This design was run with modified .lib files in place of the original ASAP7 PDK's. Gate delays, capacitances and power were changed (see the excerpt below), so these are not the results of the original ASAP7. The PDK's .lef, .gds and wire RC files are unchanged.

`src/rtl/pc_pkg.sv`:
```
// Shared encodings for the next-PC sequencer: redirect sources, FSM states,
// and the sequential fetch stride.
package pc_pkg;
  localparam logic [2:0] SRC_SEQ    = 3'd0;
  localparam logic [2:0] SRC_JUMP   = 3'd1;
  localparam logic [2:0] SRC_BRANCH = 3'd2;
  localparam logic [2:0] SRC_ERET   = 3'd3;
  localparam logic [2:0] SRC_EXC    = 3'd4;

  localparam int unsigned INSTR_BYTES = 4;

  typedef enum logic [1:0] {BOOT, RUN, STALL, FLUSH} pcState_t;

  function automatic logic [31:0] alignWord(input logic [31:0] addr);
    return {addr[31:2], 2'b00};
  endfunction
endpackage

```
`src/rtl/pc_redirect_arb.sv`:
```
// Combinational priority select among redirect requesters:
// exception > eret > branch > jump. Losers are dropped, never queued.
module pc_redirect_arb
  import pc_pkg::*;
#(
  parameter logic [31:0] EXC_VEC = 32'h8000_0180
) (
  input  logic        exception,
  input  logic        eret,
  input  logic        branch,
  input  logic        jump,
  input  logic [31:0] epc,
  input  logic [31:0] branchTarget,
  input  logic [31:0] jumpTarget,
  output logic        take,
  output logic [31:0] target,
  output logic [2:0]  src,
  output logic        misalignRaw
);
  always_comb begin
    take        = 1'b0;
    target      = '0;
    src         = SRC_SEQ;
    misalignRaw = 1'b0;
    if (exception) begin
      take   = 1'b1;
      target = EXC_VEC;
      src    = SRC_EXC;
    end else if (eret) begin
      take        = 1'b1;
      target      = alignWord(epc);
      src         = SRC_ERET;
      misalignRaw = |epc[1:0];
    end else if (branch) begin
      take        = 1'b1;
      target      = alignWord(branchTarget);
      src         = SRC_BRANCH;
      misalignRaw = |branchTarget[1:0];
    end else if (jump) begin
      take        = 1'b1;
      target      = alignWord(jumpTarget);
      src         = SRC_JUMP;
      misalignRaw = |jumpTarget[1:0];
    end
  end
endmodule

```
`src/rtl/pc_sequencer.sv`:
```
// Next-PC controller: owns the fetch PC register, the BOOT/RUN/STALL/FLUSH
// FSM and the flush counter that kills wrong-path instructions after a redirect.
module pc_sequencer
  import pc_pkg::*;
#(
  parameter logic [31:0] RESET_VEC    = 32'h0000_0000,
  parameter logic [31:0] EXC_VEC      = 32'h8000_0180,
  parameter int          FLUSH_CYCLES = 2
) (
  input  logic        clk,
  input  logic        reset,
  input  logic        stall,
  input  logic        jump,
  input  logic [31:0] jump_target,
  input  logic        branch,
  input  logic [31:0] branch_target,
  input  logic        eret,
  input  logic [31:0] epc,
  input  logic        exception,
  output logic [31:0] pc_out,
  output logic        pc_valid,
  output logic        flush,
  output logic [2:0]  redirect_src,
  output logic        misalign
);
  localparam logic [2:0] FLUSH_LOAD = 3'(FLUSH_CYCLES);

  pcState_t    state, stateNxt;
  logic [31:0] pcReg, pcNxt;
  logic [2:0]  srcReg, srcNxt;
  logic        misReg, misNxt;
  logic [2:0]  flushCnt, flushCntNxt;

  logic        take;
  logic [31:0] target;
  logic [2:0]  src;
  logic        misalignRaw;

  pc_redirect_arb #(.EXC_VEC(EXC_VEC)) uArb (
    .exception    (exception),
    .eret         (eret),
    .branch       (branch),
    .jump         (jump),
    .epc          (epc),
    .branchTarget (branch_target),
    .jumpTarget   (jump_target),
    .take         (take),
    .target       (target),
    .src          (src),
    .misalignRaw  (misalignRaw)
  );

  always_ff @(posedge clk) begin
    if (reset) begin
      state    <= BOOT;
      pcReg    <= RESET_VEC;
      srcReg   <= SRC_SEQ;
      misReg   <= 1'b0;
      flushCnt <= '0;
    end else begin
      state    <= stateNxt;
      pcReg    <= pcNxt;
      srcReg   <= srcNxt;
      misReg   <= misNxt;
      flushCnt <= flushCntNxt;
    end
  end

  // The flush counter runs down even while stalled, so the flush window is
  // always exactly FLUSH_CYCLES long regardless of stall activity.
  always_comb begin
    stateNxt    = state;
    pcNxt       = pcReg;
    srcNxt      = srcReg;
    misNxt      = 1'b0;
    flushCntNxt = (flushCnt != 3'd0) ? flushCnt - 3'd1 : 3'd0;
    if (state == BOOT) begin
      // Requests are ignored until the first valid fetch of RESET_VEC issues.
      stateNxt = RUN;
    end else if (take) begin
      pcNxt       = target;
      srcNxt      = src;
      misNxt      = misalignRaw;
      flushCntNxt = FLUSH_LOAD;
      stateNxt    = FLUSH;
    end else if (stall) begin
      stateNxt = (flushCntNxt != 3'd0) ? FLUSH : STALL;
    end else begin
      pcNxt    = pcReg + 32'(INSTR_BYTES);
      srcNxt   = SRC_SEQ;
      stateNxt = (flushCntNxt != 3'd0) ? FLUSH : RUN;
    end
  end

  assign pc_out       = pcReg;
  assign pc_valid     = (state != BOOT);
  assign flush        = (flushCnt != 3'd0);
  assign redirect_src = srcReg;
  assign misalign     = misReg;
endmodule

```
`config.mk`:
```
export PLATFORM = asap7
export DESIGN_NAME = pc_sequencer
export DESIGN_NICKNAME = d
export VERILOG_FILES = /design/src/rtl/pc_pkg.sv /design/src/rtl/pc_redirect_arb.sv /design/src/rtl/pc_sequencer.sv
export SDC_FILE = /design/constraint.sdc
export NUM_CORES = 1
export LEC_CHECK = 0
export BC_NLDM_LIB_FILES = /design/modified/asap7sc7p5t_AO_RVT_FF_nldm_211120.lib /design/modified/asap7sc7p5t_INVBUF_RVT_FF_nldm_220122.lib /design/modified/asap7sc7p5t_OA_RVT_FF_nldm_211120.lib /design/modified/asap7sc7p5t_SIMPLE_RVT_FF_nldm_211120.lib /design/modified/asap7sc7p5t_SEQ_RVT_FF_nldm_220123.lib
export BUFFER_PORTS_ARGS = -buffer_cell BUFx2_ASAP7_75t_R
export CAP_MARGIN = 30
export CORE_ASPECT_RATIO = 1.25
export CORE_MARGIN = 2
export CORE_UTILIZATION = 50
export CORNER = BC
export CTS_CLUSTER_DIAMETER = 40
export CTS_CLUSTER_SIZE = 8
export DETAILED_ROUTE_END_ITERATION = 16
export PLACE_DENSITY = 0.89
export RECOVER_POWER = 100
export SLEW_MARGIN = 20
export SYNTH_ARGS = -nofsm -noshare
export SYNTH_HDL_FRONTEND = slang
export SYNTH_SLANG_ARGS = --single-unit
```
`constraint.sdc`:
```
# times in ps, capacitances in fF
create_clock -name clk -period 240 [get_ports clk]
set_input_delay 48 -clock clk [delete_from_list [all_inputs] [get_ports clk]]
set_output_delay 48 -clock clk [all_outputs]
set_load 1 [all_outputs]
```
`asap7_excerpts/config.mk`:
```
# From asap7/config.mk (excerpt)
# The design's config.mk overrides what is set with ?=.
export DONT_USE_CELLS          = *x1p*_ASAP7* *xp*_ASAP7*
export DONT_USE_CELLS          += SDF* ICG*
export IO_PLACER_H             ?= M4
export IO_PLACER_V             ?= M5
export PLACE_DENSITY ?= 0.60
export MIN_ROUTING_LAYER       ?= M2
export MIN_CLK_ROUTING_LAYER   ?= M4
export MAX_ROUTING_LAYER       ?= M7
```
`asap7_excerpts/tech.lef`:
```
# From asap7/lef/asap7_tech_1x_201209.lef (excerpt)
LAYER M2
  TYPE ROUTING ;
  DIRECTION HORIZONTAL ;
  WIDTH 0.018 ;
  PITCH 0.045 0.036 ;
END M2
LAYER M3
  TYPE ROUTING ;
  DIRECTION VERTICAL ;
  PITCH 0.036 ;
  WIDTH 0.018 ;
END M3
LAYER M4
  TYPE ROUTING ;
  DIRECTION HORIZONTAL ;
  PITCH 0.048 ;
  WIDTH 0.024 ;
END M4
LAYER M5
  TYPE ROUTING ;
  DIRECTION VERTICAL ;
  PITCH 0.048 ;
  WIDTH 0.024 ;
END M5
LAYER M6
  TYPE ROUTING ;
  DIRECTION HORIZONTAL ;
  PITCH 0.064 ;
  WIDTH 0.032 ;
END M6
LAYER M7
  TYPE ROUTING ;
  DIRECTION VERTICAL ;
  PITCH 0.064 ;
  WIDTH 0.032 ;
  TYPE ROUTING ;
  DIRECTION VERTICAL ;
END M7
# From asap7/lef/asap7sc7p5t_28_R_1x_220121a.lef (excerpt)
SITE asap7sc7p5t
  CLASS CORE ;
  SIZE 0.054 BY 0.270 ;
END asap7sc7p5t
```
`asap7_excerpts/setRC.tcl`:
```
# From asap7/setRC.tcl (excerpt)
# Resistance in kohm and capacitance in fF, per um of wire. Final timing uses extracted values instead.
set_layer_rc -layer M2 -resistance 4.62311E-02 -capacitance 1.84542E-01
set_layer_rc -layer M3 -resistance 3.63251E-02 -capacitance 1.53955E-01
set_layer_rc -layer M4 -resistance 2.03083E-02 -capacitance 1.89434E-01
set_layer_rc -layer M5 -resistance 1.93005E-02 -capacitance 1.71593E-01
set_layer_rc -layer M6 -resistance 1.18619E-02 -capacitance 1.76146E-01
set_layer_rc -layer M7 -resistance 1.25311E-02 -capacitance 1.47030E-01
set_wire_rc -signal -resistance 3.23151E-02 -capacitance 1.73323E-01
set_wire_rc -clock -resistance 5.13971E-02 -capacitance 1.44549E-01
```
`asap7_excerpts/modified/cells.lib`:
```
/* Modified .lib (not the original ASAP7 values) */
/* An excerpt, not the whole library; the values are the modified ones that the flow read. It holds,
   for a selection of cell families, the type with the most instances after synthesis (run 1). It
   also covers part of the worst setup path after layout (run 1). Delay tables are given for some
   arcs of that path, cut to the rows and columns near its slews and loads. Where several tables fit
   an arc's edges, the slowest sets its delay; tables that set no delay on this path are left out.
   Further tables are examples, with their first few index points only. All files have the units and
   conditions of the first. Everything else is left out. */
/* /design/modified/asap7sc7p5t_AO_RVT_FF_nldm_211120.lib (modified) */
library (asap7sc7p5t_AO_RVT_FF_nldm_211120) {
  delay_model : table_lookup;
  capacitive_load_unit (1,ff);
  leakage_power_unit : "1pW";
  time_unit : "1ps";
  voltage_unit : "1V";
  nom_voltage : 0.77;
  lu_table_template (delay_template_7x7_x1) {
    variable_1 : input_net_transition;
    variable_2 : total_output_net_capacitance;
  }
  power_lut_template (power_template_7x7_x1) {
    variable_1 : input_transition_time;
    variable_2 : total_output_net_capacitance;
  }
  cell (AO21x1_ASAP7_75t_R) {
    area : 0.08748;
    leakage_power () {
      value : 87.7562;
    }
    pin (Y) {
      direction : output;
      function : "(A1 * A2) + (B)";
      internal_power () {
        related_pin : "B";
        when : "(!A1 * !A2)";
        rise_power (power_template_7x7_x1) {
          index_1 ("5, 10, 20");
          index_2 ("0.72, 1.44");
          values ( \
            "0.110861, 0.116076", \
            "0.105538, 0.10983", \
            "0.102421, 0.106311" \
          );
        }
      }
    }
    pin (A1) {
      direction : input;
      capacitance : 0.520807;
    }
    pin (A2) {
      direction : input;
      capacitance : 0.532705;
    }
    pin (B) {
      direction : input;
      capacitance : 0.532949;
    }
  }
  cell (AOI211x1_ASAP7_75t_R) {
    area : 0.17496;
    pin (Y) {
      direction : output;
      function : "(!A1 * !B * !C) + (!A2 * !B * !C)";
      timing () {
        related_pin : "B";
        timing_sense : negative_unate;
        timing_type : combinational;
        when : "(!A1 * A2 * !C)";
        cell_rise (delay_template_7x7_x1) {
          index_1 ("5, 10, 20");
          index_2 ("0.72, 1.44");
          values ( \
            "9.71752, 12.6251", \
            "10.9046, 13.8291", \
            "12.8525, 16.1394" \
          );
        }
      }
    }
    pin (A1) {
      direction : input;
      capacitance : 0.769247;
    }
    pin (A2) {
      direction : input;
      capacitance : 0.83748;
    }
    pin (B) {
      direction : input;
      capacitance : 0.819061;
    }
    pin (C) {
      direction : input;
      capacitance : 0.890131;
    }
  }
}
/* /design/modified/asap7sc7p5t_INVBUF_RVT_FF_nldm_220122.lib (modified) */
library (asap7sc7p5t_INVBUF_RVT_FF_nldm_211120) {
  lu_table_template (delay_template_7x7_x1) {
    variable_1 : input_net_transition;
    variable_2 : total_output_net_capacitance;
  }
  cell (BUFx2_ASAP7_75t_R) {
    area : 0.0729;
    leakage_power () {
      value : 53.9267;
    }
    pin (Y) {
      direction : output;
      function : "A";
      timing () {
        related_pin : "A";
        timing_sense : positive_unate;
        timing_type : combinational;
        cell_fall (delay_template_7x7_x1) {
          index_1 ("5, 10, 20");
          index_2 ("5.76, 11.52, 23.04");
          values ( \
            "11.07, 15.0269, 22.6984", \
            "11.9878, 15.9436, 23.6235", \
            "13.7759, 17.7076, 25.3834" \
          );
        }
      }
    }
    pin (A) {
      direction : input;
      capacitance : 0.41547;
    }
  }
  cell (INVx1_ASAP7_75t_R) {
    area : 0.04374;
    leakage_power () {
      value : 33.2685;
    }
    pin (Y) {
      direction : output;
      function : "!A";
      timing () {
        related_pin : "A";
        timing_sense : negative_unate;
        timing_type : combinational;
        cell_rise (delay_template_7x7_x1) {
          index_1 ("5, 10, 20");
          index_2 ("0.72, 1.44, 2.88");
          values ( \
            "3.7066, 5.11599, 7.87579", \
            "4.76141, 6.31614, 9.0635", \
            "6.25416, 8.31931, 11.5735" \
          );
        }
      }
    }
    pin (A) {
      direction : input;
      capacitance : 0.478601;
    }
  }
}
/* /design/modified/asap7sc7p5t_OA_RVT_FF_nldm_211120.lib (modified) */
library (asap7sc7p5t_OA_RVT_FF_nldm_211120) {
  lu_table_template (delay_template_7x7_x1) {
    variable_1 : input_net_transition;
    variable_2 : total_output_net_capacitance;
  }
  power_lut_template (power_template_7x7_x1) {
    variable_1 : input_transition_time;
    variable_2 : total_output_net_capacitance;
  }
  cell (OA211x2_ASAP7_75t_R) {
    area : 0.11664;
    pin (Y) {
      direction : output;
      function : "(A1 * B * C) + (A2 * B * C)";
      timing () {
        related_pin : "C";
        timing_sense : positive_unate;
        timing_type : combinational;
        when : "(A1 * A2 * B)";
        cell_fall (delay_template_7x7_x1) {
          index_1 ("20, 40");
          index_2 ("1.44, 2.88");
          values ( \
            "29.3952, 32.084", \
            "35.9223, 38.613" \
          );
        }
      }
    }
    pin (A1) {
      direction : input;
      capacitance : 0.476226;
    }
    pin (A2) {
      direction : input;
      capacitance : 0.501969;
    }
    pin (B) {
      direction : input;
      capacitance : 0.384575;
    }
    pin (C) {
      direction : input;
      capacitance : 0.39359;
    }
  }
  cell (OA21x2_ASAP7_75t_R) {
    area : 0.10206;
    leakage_power () {
      value : 146.807;
    }
    pin (Y) {
      direction : output;
      function : "(A1 * B) + (A2 * B)";
      timing () {
        related_pin : "A2";
        timing_sense : positive_unate;
        timing_type : combinational;
        cell_fall (delay_template_7x7_x1) {
          index_1 ("20, 40, 80");
          index_2 ("1.44, 2.88");
          values ( \
            "19.5848, 21.8349", \
            "23.9, 26.2439", \
            "30.1294, 32.5895" \
          );
        }
      }
      internal_power () {
        related_pin : "B";
        when : "(!A1 * A2)";
        rise_power (power_template_7x7_x1) {
          index_1 ("5, 10, 20");
          index_2 ("1.44, 2.88");
          values ( \
            "0.17688, 0.185066", \
            "0.172074, 0.179716", \
            "0.168199, 0.173668" \
          );
        }
      }
    }
    pin (A1) {
      direction : input;
      capacitance : 0.544154;
    }
    pin (A2) {
      direction : input;
      capacitance : 0.570671;
    }
    pin (B) {
      direction : input;
      capacitance : 0.559962;
    }
  }
}
/* /design/modified/asap7sc7p5t_SIMPLE_RVT_FF_nldm_211120.lib (modified) */
library (asap7sc7p5t_SIMPLE_RVT_FF_nldm_250407) {
  lu_table_template (delay_template_7x7) {
    variable_1 : input_net_transition;
    variable_2 : total_output_net_capacitance;
  }
  cell (AND3x1_ASAP7_75t_R) {
    area : 0.08748;
    cell_leakage_power : 41.9135;
    leakage_power () {
      value : 41.9135;
    }
    pin (Y) {
      direction : output;
      function : "(A * B * C)";
      timing () {
        related_pin : "A";
        timing_sense : positive_unate;
        timing_type : combinational;
        cell_rise (delay_template_7x7) {
          index_1 ("5, 10");
          index_2 ("0.72, 1.44, 2.88");
          values ( \
            "8.81892, 10.2522, 12.6997", \
            "9.52199, 10.9473, 13.391" \
          );
        }
      }
    }
    pin (A) {
      direction : input;
      capacitance : 0.646789;
    }
    pin (B) {
      direction : input;
      capacitance : 0.606323;
    }
    pin (C) {
      direction : input;
      capacitance : 0.638963;
    }
  }
  cell (NAND2x1_ASAP7_75t_R) {
    area : 0.08748;
    cell_leakage_power : 89.818;
    leakage_power () {
      value : 89.818;
    }
    pin (Y) {
      direction : output;
      function : "(!A) + (!B)";
      timing () {
        related_pin : "A";
        timing_sense : negative_unate;
        timing_type : combinational;
        cell_rise (delay_template_7x7) {
          index_1 ("5, 10");
          index_2 ("0.72, 1.44, 2.88");
          values ( \
            "5.19581, 6.53732, 9.14503", \
            "6.29397, 7.64349, 10.269" \
          );
        }
      }
    }
    pin (A) {
      direction : input;
      capacitance : 0.712127;
    }
    pin (B) {
      direction : input;
      capacitance : 0.713163;
    }
  }
  cell (NOR2x1_ASAP7_75t_R) {
    area : 0.08748;
    cell_leakage_power : 33.9459;
    leakage_power () {
      value : 33.9459;
    }
    pin (Y) {
      direction : output;
      function : "(!A * !B)";
      timing () {
        related_pin : "A";
        timing_sense : negative_unate;
        timing_type : combinational;
        cell_rise (delay_template_7x7) {
          index_1 ("5, 10, 20");
          index_2 ("0.72, 1.44");
          values ( \
            "3.91273, 5.00209", \
            "4.61554, 5.73967", \
            "5.52098, 6.86126" \
          );
        }
      }
    }
    pin (A) {
      direction : input;
      capacitance : 0.751714;
    }
    pin (B) {
      direction : input;
      capacitance : 0.761891;
    }
  }
  cell (OR3x1_ASAP7_75t_R) {
    area : 0.08748;
    cell_leakage_power : 62.6138;
    leakage_power () {
      value : 62.6138;
    }
    pin (Y) {
      direction : output;
      function : "(A) + (B) + (C)";
    }
    pin (A) {
      direction : input;
      capacitance : 0.444513;
    }
    pin (B) {
      direction : input;
      capacitance : 0.416967;
    }
    pin (C) {
      direction : input;
      capacitance : 0.439462;
    }
  }
  cell (OR4x1_ASAP7_75t_R) {
    area : 0.10206;
    pin (Y) {
      direction : output;
      function : "(A) + (B) + (C) + (D)";
      timing () {
        related_pin : "D";
        timing_sense : positive_unate;
        timing_type : combinational;
        cell_fall (delay_template_7x7) {
          index_1 ("20, 40");
          index_2 ("1.44, 2.88, 5.76");
          values ( \
            "19.6237, 22.6329, 27.6943", \
            "21.1839, 24.2365, 29.3411" \
          );
        }
      }
    }
    pin (A) {
      direction : input;
      capacitance : 0.446712;
    }
    pin (B) {
      direction : input;
      capacitance : 0.417279;
    }
    pin (C) {
      direction : input;
      capacitance : 0.416387;
    }
    pin (D) {
      direction : input;
      capacitance : 0.428701;
    }
  }
  cell (TIELOx1_ASAP7_75t_R) {
    area : 0.04374;
    cell_leakage_power : 1.09006;
    leakage_power () {
      value : 1.09006;
    }
    pin (L) {
      direction : output;
      function : "0";
    }
  }
  cell (XNOR2x2_ASAP7_75t_R) {
    area : 0.16038;
    cell_leakage_power : 109.599;
    leakage_power () {
      value : 109.599;
    }
    pin (Y) {
      direction : output;
      function : "(A * B) + (!A * !B)";
      timing () {
        related_pin : "A";
        timing_sense : non_unate;
        timing_type : combinational;
        cell_rise (delay_template_7x7) {
          index_1 ("5, 10");
          index_2 ("1.44, 2.88, 5.76");
          values ( \
            "11.6118, 12.8815, 15.1612", \
            "12.2588, 13.5316, 15.8089" \
          );
        }
      }
    }
    pin (A) {
      direction : input;
      capacitance : 0.703456;
    }
    pin (B) {
      direction : input;
      capacitance : 0.659321;
    }
  }
}
/* /design/modified/asap7sc7p5t_SEQ_RVT_FF_nldm_220123.lib (modified) */
library (asap7sc7p5t_SEQ_RVT_FF_nldm_220123) {
  lu_table_template (delay_template_7x7) {
    variable_1 : input_net_transition;
    variable_2 : total_output_net_capacitance;
  }
  power_lut_template (passive_power_template_7x1) {
    variable_1 : input_transition_time;
  }
  cell (DFFHQNx1_ASAP7_75t_R) {
    area : 0.2916;
    leakage_power () {
      value : 173.303;
    }
    pin (QN) {
      direction : output;
      function : "IQN";
      timing () {
        related_pin : "CLK";
        timing_sense : non_unate;
        timing_type : rising_edge;
        cell_rise (delay_template_7x7) {
          index_1 ("5, 10");
          index_2 ("0.72, 1.44, 2.88");
          values ( \
            "27.679, 30.4107, 34.877", \
            "28.9688, 31.6678, 36.1392" \
          );
        }
      }
    }
    pin (CLK) {
      direction : input;
      capacitance : 0.50113;
      internal_power () {
        when : "(!D * !QN)";
        fall_power (passive_power_template_7x1) {
          index_1 ("5, 10");
          values ( \
            "0.82483, 0.818172" \
          );
        }
      }
    }
    pin (D) {
      direction : input;
      capacitance : 0.596496;
    }
    ff (IQN,IQNN) {
      clocked_on : "CLK";
      next_state : "!D";
    }
  }
}
```
Results with the modified .lib:
# Use of the excerpt's cells after synthesis (run 1)
# synth_cell_usage
cell_type	n	area_um2
OA21x2	53	5.409
INVx1	49	2.143
DFFHQNx1	39	11.372
AO21x1	34	2.974
BUFx2	34	2.479
AND3x1	21	1.837
OA211x2	20	2.333
OR3x1	19	1.662
OR4x1	17	1.735
NOR2x1	10	0.875
NAND2x1	9	0.787
AOI211x1	8	1.400
XNOR2x2	1	0.160
TIELOx1	1	0.044
types not in the excerpt (23)	105	13.384
all cells	420	48.595

# Cell delays on the worst setup path of the routed design (run 1)
# With extracted wires. A load is pins plus wire; the timer also models wire resistance, so a delay can differ from the table's value at that load.
# layout_launch
path_type	input to register
port_arrival_ps	48.0
# layout_arcs
cell_type	pins	edges	wire_delay_in_ps	input_transition_ps	fanout	load_fF	cell_delay_ps	t_out_ps
BUFx2	A to Y	fall to fall	0.0	0.1	19	14.06	14.0	62.0
OR4x1	D to Y	fall to fall	2.1	24.8	2	1.78	20.6	84.7
BUFx2	A to Y	fall to fall	0.2	10.2	15	11.71	15.0	99.9
OA21x2	A2 to Y	fall to fall	1.3	20.3	2	0.94	18.9	120.1
BUFx2	A to Y	fall to fall	0.1	6.3	25	18.37	18.0	138.2
OA211x2	C to Y	fall to fall	3.1	31.7	1	0.90	32.2	173.4
AOI211x1	B to Y	fall to rise	0.1	9.0	1	0.78	10.9	184.4
# layout_capture
arrival_ps	184.4
required_time_ps	252.2
setup_slack_ps	67.8

Results with the modified .lib:
==> results_dict.tcl, run 1 <==
set metrics [dict create \
    dp_hpwl_mm 1.19 \
    power_leakage_nw 31.5 \
    worstSetupPathType "in2reg" \
    ys_types 37 \
    wl_m3_um 684 \
    die_w_um 12.8 \
    cts-root-buf "BUFx4" \
    gr-usage-all-layers 0.0888 \
    ant_nets 0 \
    clock_sinks 39 \
    worstPathArrival_ps 184 \
    synthesis.area_um2 48.6 \
    num_rows 40 \
    setup_ws_ps 67.8 \
    routed_via_density 7.53 \
    antennaDiodeCount 0 \
    clock_latency_ps 24 \
    synthCells 420 \
    post_drt_wl_per_cell_um 2.37 \
    numCtsBuffers 5 \
    status "complete, no violations" \
    area_growth_pct 22.3 \
    post-route-util 0.629 \
    required_ps 252 \
    start_util 0.514 \
    p_per_area_nw_per_um2 12100 \
    synth_flop_cell "DFFHQNx1" \
    highest_layer "M5" \
    place.gp.congestion 0.593 \
    post-route-period-util 0.718 \
    die_y_um 15.0 \
    cts_resized 0 \
    worst_path_largest_cell_delay_ps 32 \
    max_freq_mhz 5810 \
    async_flop_share 0 \
    fin_crit_ps 172 \
    overflow 0 \
    finClkSkew_ps 1.94 \
    holdWs_ps 33.3 \
    drive_gt1_frac 0.481 \
    grt_max_degree 34 \
    drc 0 \
    r2r_start "pc_out[5]" \
    rsz0062_at_grt "false" \
    seq_area_frac_synth 0.234 \
    drt-total-wl_mm 1.46 \
    stdcell_count 614 \
    max_slew_margin 0.721 \
    numPortBuffers 138 \
    yosysWarnings 1 \
    dp.cells 606 \
    dr_wl_m4_um 223 \
    crit_path_top_delay_cell "OA211x2" \
    fin_setup_tns_ps 0 \
    core-area_um2 94.5 \
    io_pins 141 \
    nets 636 \
    place_ws_ps 54.8 \
    die-area_um2 193 \
    htree_num_levels 2 \
    num_vias 4624 \
    crit_path_end_kind "register" \
    wl_m2_um 429 \
    grt_pass1_wl_mm 2.25 \
    ys_ff_latch 39 \
    critPathLaunchType "input port" \
    clockBufferDepth 2 \
    drtPass1Iterations 4 \
    irDropWorstVdd_uv 4270 \
    hold_buffers 0 \
    setup_viol 0 \
    tightest_slew_ps 89.3 \
    drt_iter0_drc 126 \
    crit_path_cell_trace "BUFx2 -> OR4x1 -> BUFx2 -> OA21x2 -> BUFx2 -> OA211x2 -> AOI211x1" \
    cap_violations 0 \
    cts_setup_buffers 0 \
    cp_max_fo 25 \
    synth_area_per_cell_um2 0.116 \
    tritoncts "done" \
    maxSlewViolCount 0 \
    grt_pass1_vias 4416 \
    finalHoldViolations 0 \
    cts.reportedPaths.clkPinSlew_ps 10 \
    crit_path_start "jump" \
    crit_top_cell "BUFx2" \
    hold_path.class "reg2reg" \
    hold_start "flushCnt[0]" \
]
cells by family after synthesis:
logic type             count (synthesis)  share of synthesized area
AND/OR/NAND/NOR                      107                      0.209
other                                  1                   0.000900
flip-flops                            39                      0.234
AO/OA/AOI/OAI                        176                      0.429
buffers and inverters                 95                      0.121
XOR/XNOR                               2                    0.00660
registers in the layout, summed over array words and instances, names as in the netlist:
register      count
flushCnt          3
misalign          1
pc_out           30
redirect_src      3
state             2
metal layers:
| layer | GRT usage | vias up |
|---|---|---|
| M2 | 0.162 | 2296 |
| M1 | - | 1764 |
| M6 | 0 | 0 |
| M3 | 0.179 | 456 |
| M7 | 0 | - |
| M4 | 0.0487 | 108 |
| M5 | 0.0461 | 0 |
power by group:
group	leakage [nW]	switching [mW]	internal (mW)	total (mW)
clock network	0.580	0.0807	0.115	0.196
registers	7.25	0.0181	0.302	0.321
logic	23.7	0.0908	0.113	0.203
path summary, 6_finish.rpt:
check                                    to  slack (ps)  cells past startpoint
worst max register to register   pc_out[29]          73                      5
worst max-delay path             pc_out[18]          68                      7
worst min-delay path            flushCnt[0]          33                      1
worst min register to register  flushCnt[0]          33                      1
critical path, delay by kind of cell:
kind	cells	cell delay (ps)
buffers and inverters	3	47
AND/OR/NAND/NOR	1	21
AO/OA/AOI/OAI	3	62
Yosys cell counts (2+ instances only):
| cell type | instances | area (um^2) |
|---|---|---|
| AND2x2 | 6 | 0.525 |
| AND3x1 | 21 | 1.84 |
| AND4x1 | 4 | 0.408 |
| AND5x1 | 2 | 0.233 |
| AO21x1 | 34 | 2.97 |
| AO221x1 | 19 | 2.77 |
| AO31x2 | 3 | 0.700 |
| AO32x1 | 4 | 0.467 |
| AOI211x1 | 8 | 1.40 |
| AOI21x1 | 7 | 0.816 |
| AOI221x1 | 3 | 0.612 |
| AOI22x1 | 2 | 0.292 |
| BUFx2 | 34 | 2.48 |
| BUFx3 | 7 | 0.612 |
| BUFx4f | 3 | 0.350 |
| BUFx6f | 2 | 0.292 |
| DFFHQNx1 | 39 | 11.4 |
| INVx1 | 49 | 2.14 |
| NAND2x1 | 9 | 0.787 |
| NAND3x1 | 2 | 0.321 |
| NOR2x1 | 10 | 0.875 |
| OA211x2 | 20 | 2.33 |
| OA21x2 | 53 | 5.41 |
| OA22x2 | 2 | 0.292 |
| OA31x2 | 2 | 0.437 |
| OAI21x1 | 17 | 1.98 |
| OR2x2 | 9 | 0.787 |
| OR3x1 | 19 | 1.66 |
| OR4x1 | 17 | 1.74 |
| OR5x1 | 6 | 0.700 |
metrics by stage:
step,power [mW],area (um^2)
2_1_floorplan,0.467,48.6
3_3_place_gp,0.529,58.5
3_5_place_dp,0.532,58.5
4_1_cts,0.720,59.6
5_1_grt,0.737,59.4
6_report,0.720,59.4
cells in the final DEF, fill, tap and decap left out, drive strengths merged:
cell    count
AND2        6
AND3       21
AND4        4
AND5        2
AO21       34
AO211       1
AO22        1
AO221      19
AO31        3
AO32        4
AOI21       7
AOI211      8
AOI22       2
AOI221      3
BUF       159
DFFHQN     39
INV        49
NAND2       9
NAND3       2
NOR2       10
NOR3        1
OA21       53
OA211      20
OA22        2
OA31        2
OAI21      17
OR2         9
OR3        20
OR4        17
OR5         6
TIELO       2
XNOR2       1
XOR2        1
cell type report:
class	count	area, um^2
timing repair buffer	151	11.1
fill	490	35.1
tap	80	2.33
multi-input combinational	285	31.3
clock buffer	8	1.09
tie	2	0.0875
inverter	49	2.14
sequential	39	11.4
(Power assumes the default switching activity.)
==> run 2, diff against run 1 <==
Clock period 240 ps to 160 ps, I/O delays scaled along.
Results with the modified .lib:
==> run 2 against run 1 <==
Compared with the run above: worst setup slack lost 59 ps; sequential power grew 47%; global-route usage grew 0.28 points; die area is the same; sequential cell count is the same; count of clock-buffer cells in the layout is the same; clock power grew 49%; wire length grew 3.6%; cell area grew 3.5%; power grew 52%; non-clock buffer count grew 25; core utilization grew 2.2 points; critical endpoint is now pc_out[26]; highest routed layer is now M7.
==> results_dict.tcl, run 2 (same netlist as run 1, synthesis figures left out) <==
set metrics [dict create \
    seqCellArea_um2 11.4 \
    worstPathArrival_ps 164 \
    cp_max_fo 8 \
    crit_path_top_delay_cell "DFFHQNx1" \
    ant_nets 0 \
    final_area_um2 61.5 \
    hold_path.class "in2reg" \
    critPathLaunchType "register" \
    worst_path_largest_cell_delay_ps 36 \
    clock_sinks 39 \
    drt_iter0_drc 139 \
    tightest_slew_ps 65.5 \
    num_vias 4779 \
    cts.reportedPaths.clkPinSlew_ps 10 \
    htree_num_levels 2 \
    wl_m3_um 710 \
    path_buf_inv 1 \
    power_leakage_nw 32.9 \
    holdWs_ps 20.2 \
    drc 0 \
    fin_crit_ps 151 \
    m3_usage 0.182 \
    hold_buffers 0 \
    m2_usage 0.167 \
    dp_hpwl_mm 1.24 \
    cts_setup_buffers 0 \
    cap_violations 0 \
    die_y_um 15.0 \
    io_pins 141 \
    gr-usage-all-layers 0.0916 \
    routed_via_density 7.48 \
    grt_pass1_vias 4466 \
    clock_latency_ps 23 \
    crit_path_end_kind "register" \
    worstSetupPathType "reg2reg" \
    fillCellCount 524 \
    grt-busiest-layer "M3" \
    drtPass1Iterations 4 \
    core-area_um2 94.5 \
    fin_setup_tns_ps 0 \
    post_drt_wl_per_cell_um 2.36 \
    maxSlewViolCount 0 \
    post-route-util 0.651 \
    layout_commonest_cell "BUFx2" \
    drive_gt1_frac 0.504 \
    multiInputGateArea_um2 31.3 \
    irDropWorstVdd_uv 6290 \
    grt_pass1_wl_mm 2.28 \
    numPortBuffers 138 \
    gr-usage-m4 0.0518 \
    start_util 0.514 \
    max_slew_margin 0.795 \
    required_ps 173 \
    area_growth_pct 26.5 \
    overflow 0 \
    cts-root-buf "BUFx4" \
    drt-total-wl_mm 1.51 \
    status "complete, no violations" \
    finClkSkew_ps 1.44 \
    nets 661 \
    place.gp.congestion 0.620 \
    cts_resized 0 \
    die-area_um2 193 \
    power_mw 1.09 \
    path_delay_family "simple AND/OR/NAND/NOR gates" \
    layout_common_cells "BUFx2, OA21x2, INVx1, DFFHQNx1, AO21x1" \
    numCtsBuffers 5 \
    grt_max_degree 26 \
    largest_reg_flops 30 \
    crit_top_cell "OR5x1" \
    post-route-period-util 0.946 \
    wl_m2_um 436 \
    die_w_um 12.8 \
    rsz0062_at_grt "false" \
    p_per_area_nw_per_um2 17800 \
    clockBufferDepth 2 \
    tritoncts "done" \
    num_rows 40 \
    setup_viol 0 \
    max_freq_mhz 6610 \
    antennaDiodeCount 0 \
    postPlaceCellArea_um2 60.8 \
    dr_wl_m4_um 229 \
    crit_path_cell_trace "OR5x1 -> OR4x1 -> BUFx2 -> OR5x1 -> AO21x1 -> AOI211x1" \
    finalHoldViolations 0 \
]
==> run 2: changes by cell type in the layout (fill, tap and decap cells not counted) <==
cell / before / now
BUFx3: 6 / 17
BUFx2: 145 / 158
BUFx6f: 0 / 1
==> run 2: worst min-delay path: cells and delay by family <==
family,cells,cell delay (ps)
buf+inv,1,8
simple gates,2,13
==> run 2: final timing paths <==
path	from	slack [ps]	cells after the start	to
max	pc_out[9]	9	6	pc_out[26]
min	exception	20	3	misalign
max reg2reg	pc_out[9]	9	6	pc_out[26]
min reg2reg	flushCnt[0]	33	1	flushCnt[0]
==> run 2: final cells by class <==
class	instances	share of cell area
clock buffer	8	0.0178
inverter	49	0.0349
multi-input combinational	285	0.509
sequential	39	0.185
tap	80	0.0380
tie	2	0.00142
timing repair buffer	176	0.214
==> run 2: power breakdown <==
| group | leakage [nW] | internal [mW] | switching [mW] | total (mW) |
|---|---|---|---|---|
| clock | 0.580 | 0.172 | 0.120 | 0.292 |
| combinational | 25.1 | 0.181 | 0.147 | 0.328 |
| sequential | 7.25 | 0.454 | 0.0191 | 0.473 |
| total | 32.9 | 0.807 | 0.286 | 1.09 |
==> run 2: stage by stage <==
| stage | instances | worst slack (ps) |
|---|---|---|
| floorplan | 421 | 6.74 |
| global placement | 631 | 12.4 |
| detailed placement | 631 | 10.6 |
| CTS | 639 | 13.2 |
| global route | 639 | 5.25 |
| finish | 639 | 8.67 |
==> run 2: metal layers <==
metal / vias up / part of all wire
M1: 1814 / -
M2: 2450 / 0.29
M3: 411 / 0.47
M4: 100 / 0.15
M5: 2 / 0.085
M6: 2 / 0
M7: - / 0.0020
==> run 3, diff against run 2 <==
Settings changed: ABC_CLOCK_PERIOD_IN_PS from default to 160, PLACE_DENSITY 0.89 to 0.88, RECOVER_POWER 100 to 50, SYNTH_HIERARCHICAL from default to 1, SYNTH_MINIMUM_KEEP_SIZE from default to 0.
Results with the modified .lib:
==> run 3 against run 2 <==
Compared with the run above: register-to-register slack barely moved; combinational power rose by 11%; sequential share of layout area fell by 0.40 points; area after synthesis rose by 9.4%; maximum frequency rose by 0.16%; sequential cell count rose by 2; via count rose by 11%; power rose by 2.2%; first-iteration DRC count rose by 32%; highest routed layer is now M5.
==> results_dict.tcl, run 3 <==
set metrics [dict create \
    status "complete, no violations" \
    cts_resized 0 \
    synth_flop_cell "DFFHQNx1" \
    finClkSkew_ps 1.97 \
    crit_path_top_delay_cell "DFFHQNx1" \
    io_pins 141 \
    dr_wl_m4_um 284 \
    ys_ff_latch 41 \
    clock_latency_ps 24 \
    drc 0 \
    cts_setup_buffers 0 \
    critPathLaunchType "register" \
    clock_sinks 41 \
    finalHoldViolations 0 \
    p_per_area_nw_per_um2 16900 \
    crit_path_cell_trace "OR4x1 -> OR3x1 -> OR3x1 -> AO221x1 -> AOI221x1" \
    seqPwrFrac 0.447 \
    antennaDiodeCount 0 \
    cp_max_fo 11 \
    core-area_um2 103 \
    rsz0062_at_grt "false" \
    tritoncts "done" \
    hold_path.class "in2reg" \
    drt-total-wl_mm 1.62 \
    die-area_um2 205 \
    setup_viol 0 \
    crit_top_cell "OR3x1" \
    max_slew_margin 0.867 \
    power_leakage_nw 37.3 \
    fin_setup_tns_ps 0 \
    drive_gt1_frac 0.460 \
    r2r_setup_slack_ps 9 \
    num_rows 42 \
    num_vias 5311 \
    ant_nets 0 \
    drtPass1Iterations 4 \
    wl_m3_um 768 \
    gr-usage-all-layers 0.0924 \
    worst_path_largest_cell_delay_ps 35 \
    tightest_slew_ps 42.6 \
    irDropWorstVdd_uv 7410 \
    largest_reg_flops 32 \
    place.gp.congestion 0.606 \
    numPortBuffers 140 \
    p_clk_frac 0.227 \
    yosys.area.top_type_share 0.225 \
    die_y_um 15.5 \
    grt_pass1_vias 4958 \
    worstSetupPathType "reg2reg" \
    ys_types 33 \
    ys_top_cells_by_count "OA21x2, AO21x1, INVx1" \
    cts-root-buf "BUFx4" \
    required_ps 173 \
    clockBufferDepth 2 \
    worstPathArrival_ps 164 \
    overflow 0 \
    swShare 0.272 \
    synth_area_per_cell_um2 0.106 \
    synthCells 501 \
    grt_max_degree 35 \
    crit_path_end_kind "register" \
    htree_num_levels 2 \
    start_util 0.514 \
    fin_crit_ps 151 \
    power_mw 1.12 \
    drt_iter0_drc 184 \
    area_growth_pct 24.2 \
    p_int_mw 0.813 \
    synthesis.area_um2 53.2 \
    wl_m2_um 474 \
    fillCellCount 567 \
    seq_area_frac_synth 0.225 \
    routed_via_density 7.44 \
    layout_commonest_cell "BUFx2" \
    async_flop_share 0 \
    highest_layer "M5" \
    max_freq_mhz 6620 \
    synth.area.top_cells "DFFHQNx1, OA21x2, AO21x1" \
    p_sw_mw 0.304 \
    die_w_um 13.2 \
    dp_hpwl_mm 1.32 \
    maxSlewViolCount 0 \
    combinationalPowerShare 0.326 \
    cts.reportedPaths.clkPinSlew_ps 11 \
    grt_pass1_wl_mm 2.52 \
    numCtsBuffers 5 \
    nets 733 \
    yosys.area.top_type "DFFHQNx1" \
    synth_most_common_cell "OA21x2" \
    cap_violations 0 \
    hold_buffers 0 \
    post_drt_wl_per_cell_um 2.26 \
    yosysWarnings 33 \
    layout_common_cells "BUFx2, OA21x2, AO21x1, INVx1, DFFHQNx1" \
    post-route-period-util 0.944 \
]
-- run 3: cell count changes after synthesis, moves of 8 or more --
cell      before  now
OA211x2       20    8
INVx1         49   57
AOI211x1       8    0
OA21x2        53   70
AO21x1        34   66
AO221x1       19    6
AND3x1        21   40
NAND2x1        9   18
BUFx2         34   53
-- run 3: area by class of cell --
| cell class | count | area (um^2) | share of cell area |
|---|---|---|---|
| Tie cell | 2 | 0.0875 | 0.00132 |
| Sequential cell | 41 | 12.0 | 0.181 |
| Multi-Input combinational cell | 344 | 34.4 | 0.521 |
| Timing Repair Buffer | 177 | 13.7 | 0.207 |
| Tap cell | 84 | 2.45 | 0.0371 |
| Clock buffer | 7 | 0.860 | 0.0130 |
| Inverter | 59 | 2.61 | 0.0395 |
-- run 3: stage by stage --
step                instance area (um^2)  instances  hold WS [ps]  setup WS [ps]   util
floorplan                           53.3        502          28.1          0.401      -
global placement                    65.5        707          29.5           10.9  0.633
detailed placement                  65.5        707          30.3           9.12  0.633
CTS                                 66.3        714          23.0           13.7  0.641
global route                        66.0        714          22.3           7.82  0.638
finish                              66.0        714          22.8           8.90  0.638
-- run 3: worst max-delay path, delay by kind of cell, from the launching register on --
family | cells | cell delay (ps)
AOI/OAI and AO/OA | 2 | 33
DFF | 1 | 35
and+or+nand+nor | 3 | 69
-- run 3: final timing paths --
kind / from / to / cells past startpoint
setup reg to reg: pc_out[12] / pc_out[28] / 5
hold reg to reg: flushCnt[0] / flushCnt[0] / 1
hold / removal: exception / redirect_src[2] / 2
setup / recovery: pc_out[12] / pc_out[28] / 5
-- run 3: power by group through the flow --
stage / Combinational [mW] / Sequential, mW / Clock [mW]
after floorplan: 0.245 / 0.510 / 0
after global placement: 0.362 / 0.510 / 0
after detailed placement: 0.367 / 0.510 / 0
after CTS: 0.367 / 0.500 / 0.251
after global routing: 0.381 / 0.501 / 0.261
final: 0.365 / 0.499 / 0.254
-- run 3: kinds of logic after synthesis --
| family | synth area share |
|---|---|
| compound gates | 0.383 |
| other cells | 0.000823 |
| simple gates | 0.264 |
| buf+inv | 0.127 |
| flops | 0.225 |
-- run 3: routing by layer --
layer | track usage | up-vias
M7 | 0 | -
M4 | 0.0582 | 86
M5 | 0.0342 | 0
M2 | 0.172 | 2689
M3 | 0.187 | 504
M6 | 0 | 0
M1 | - | 2032
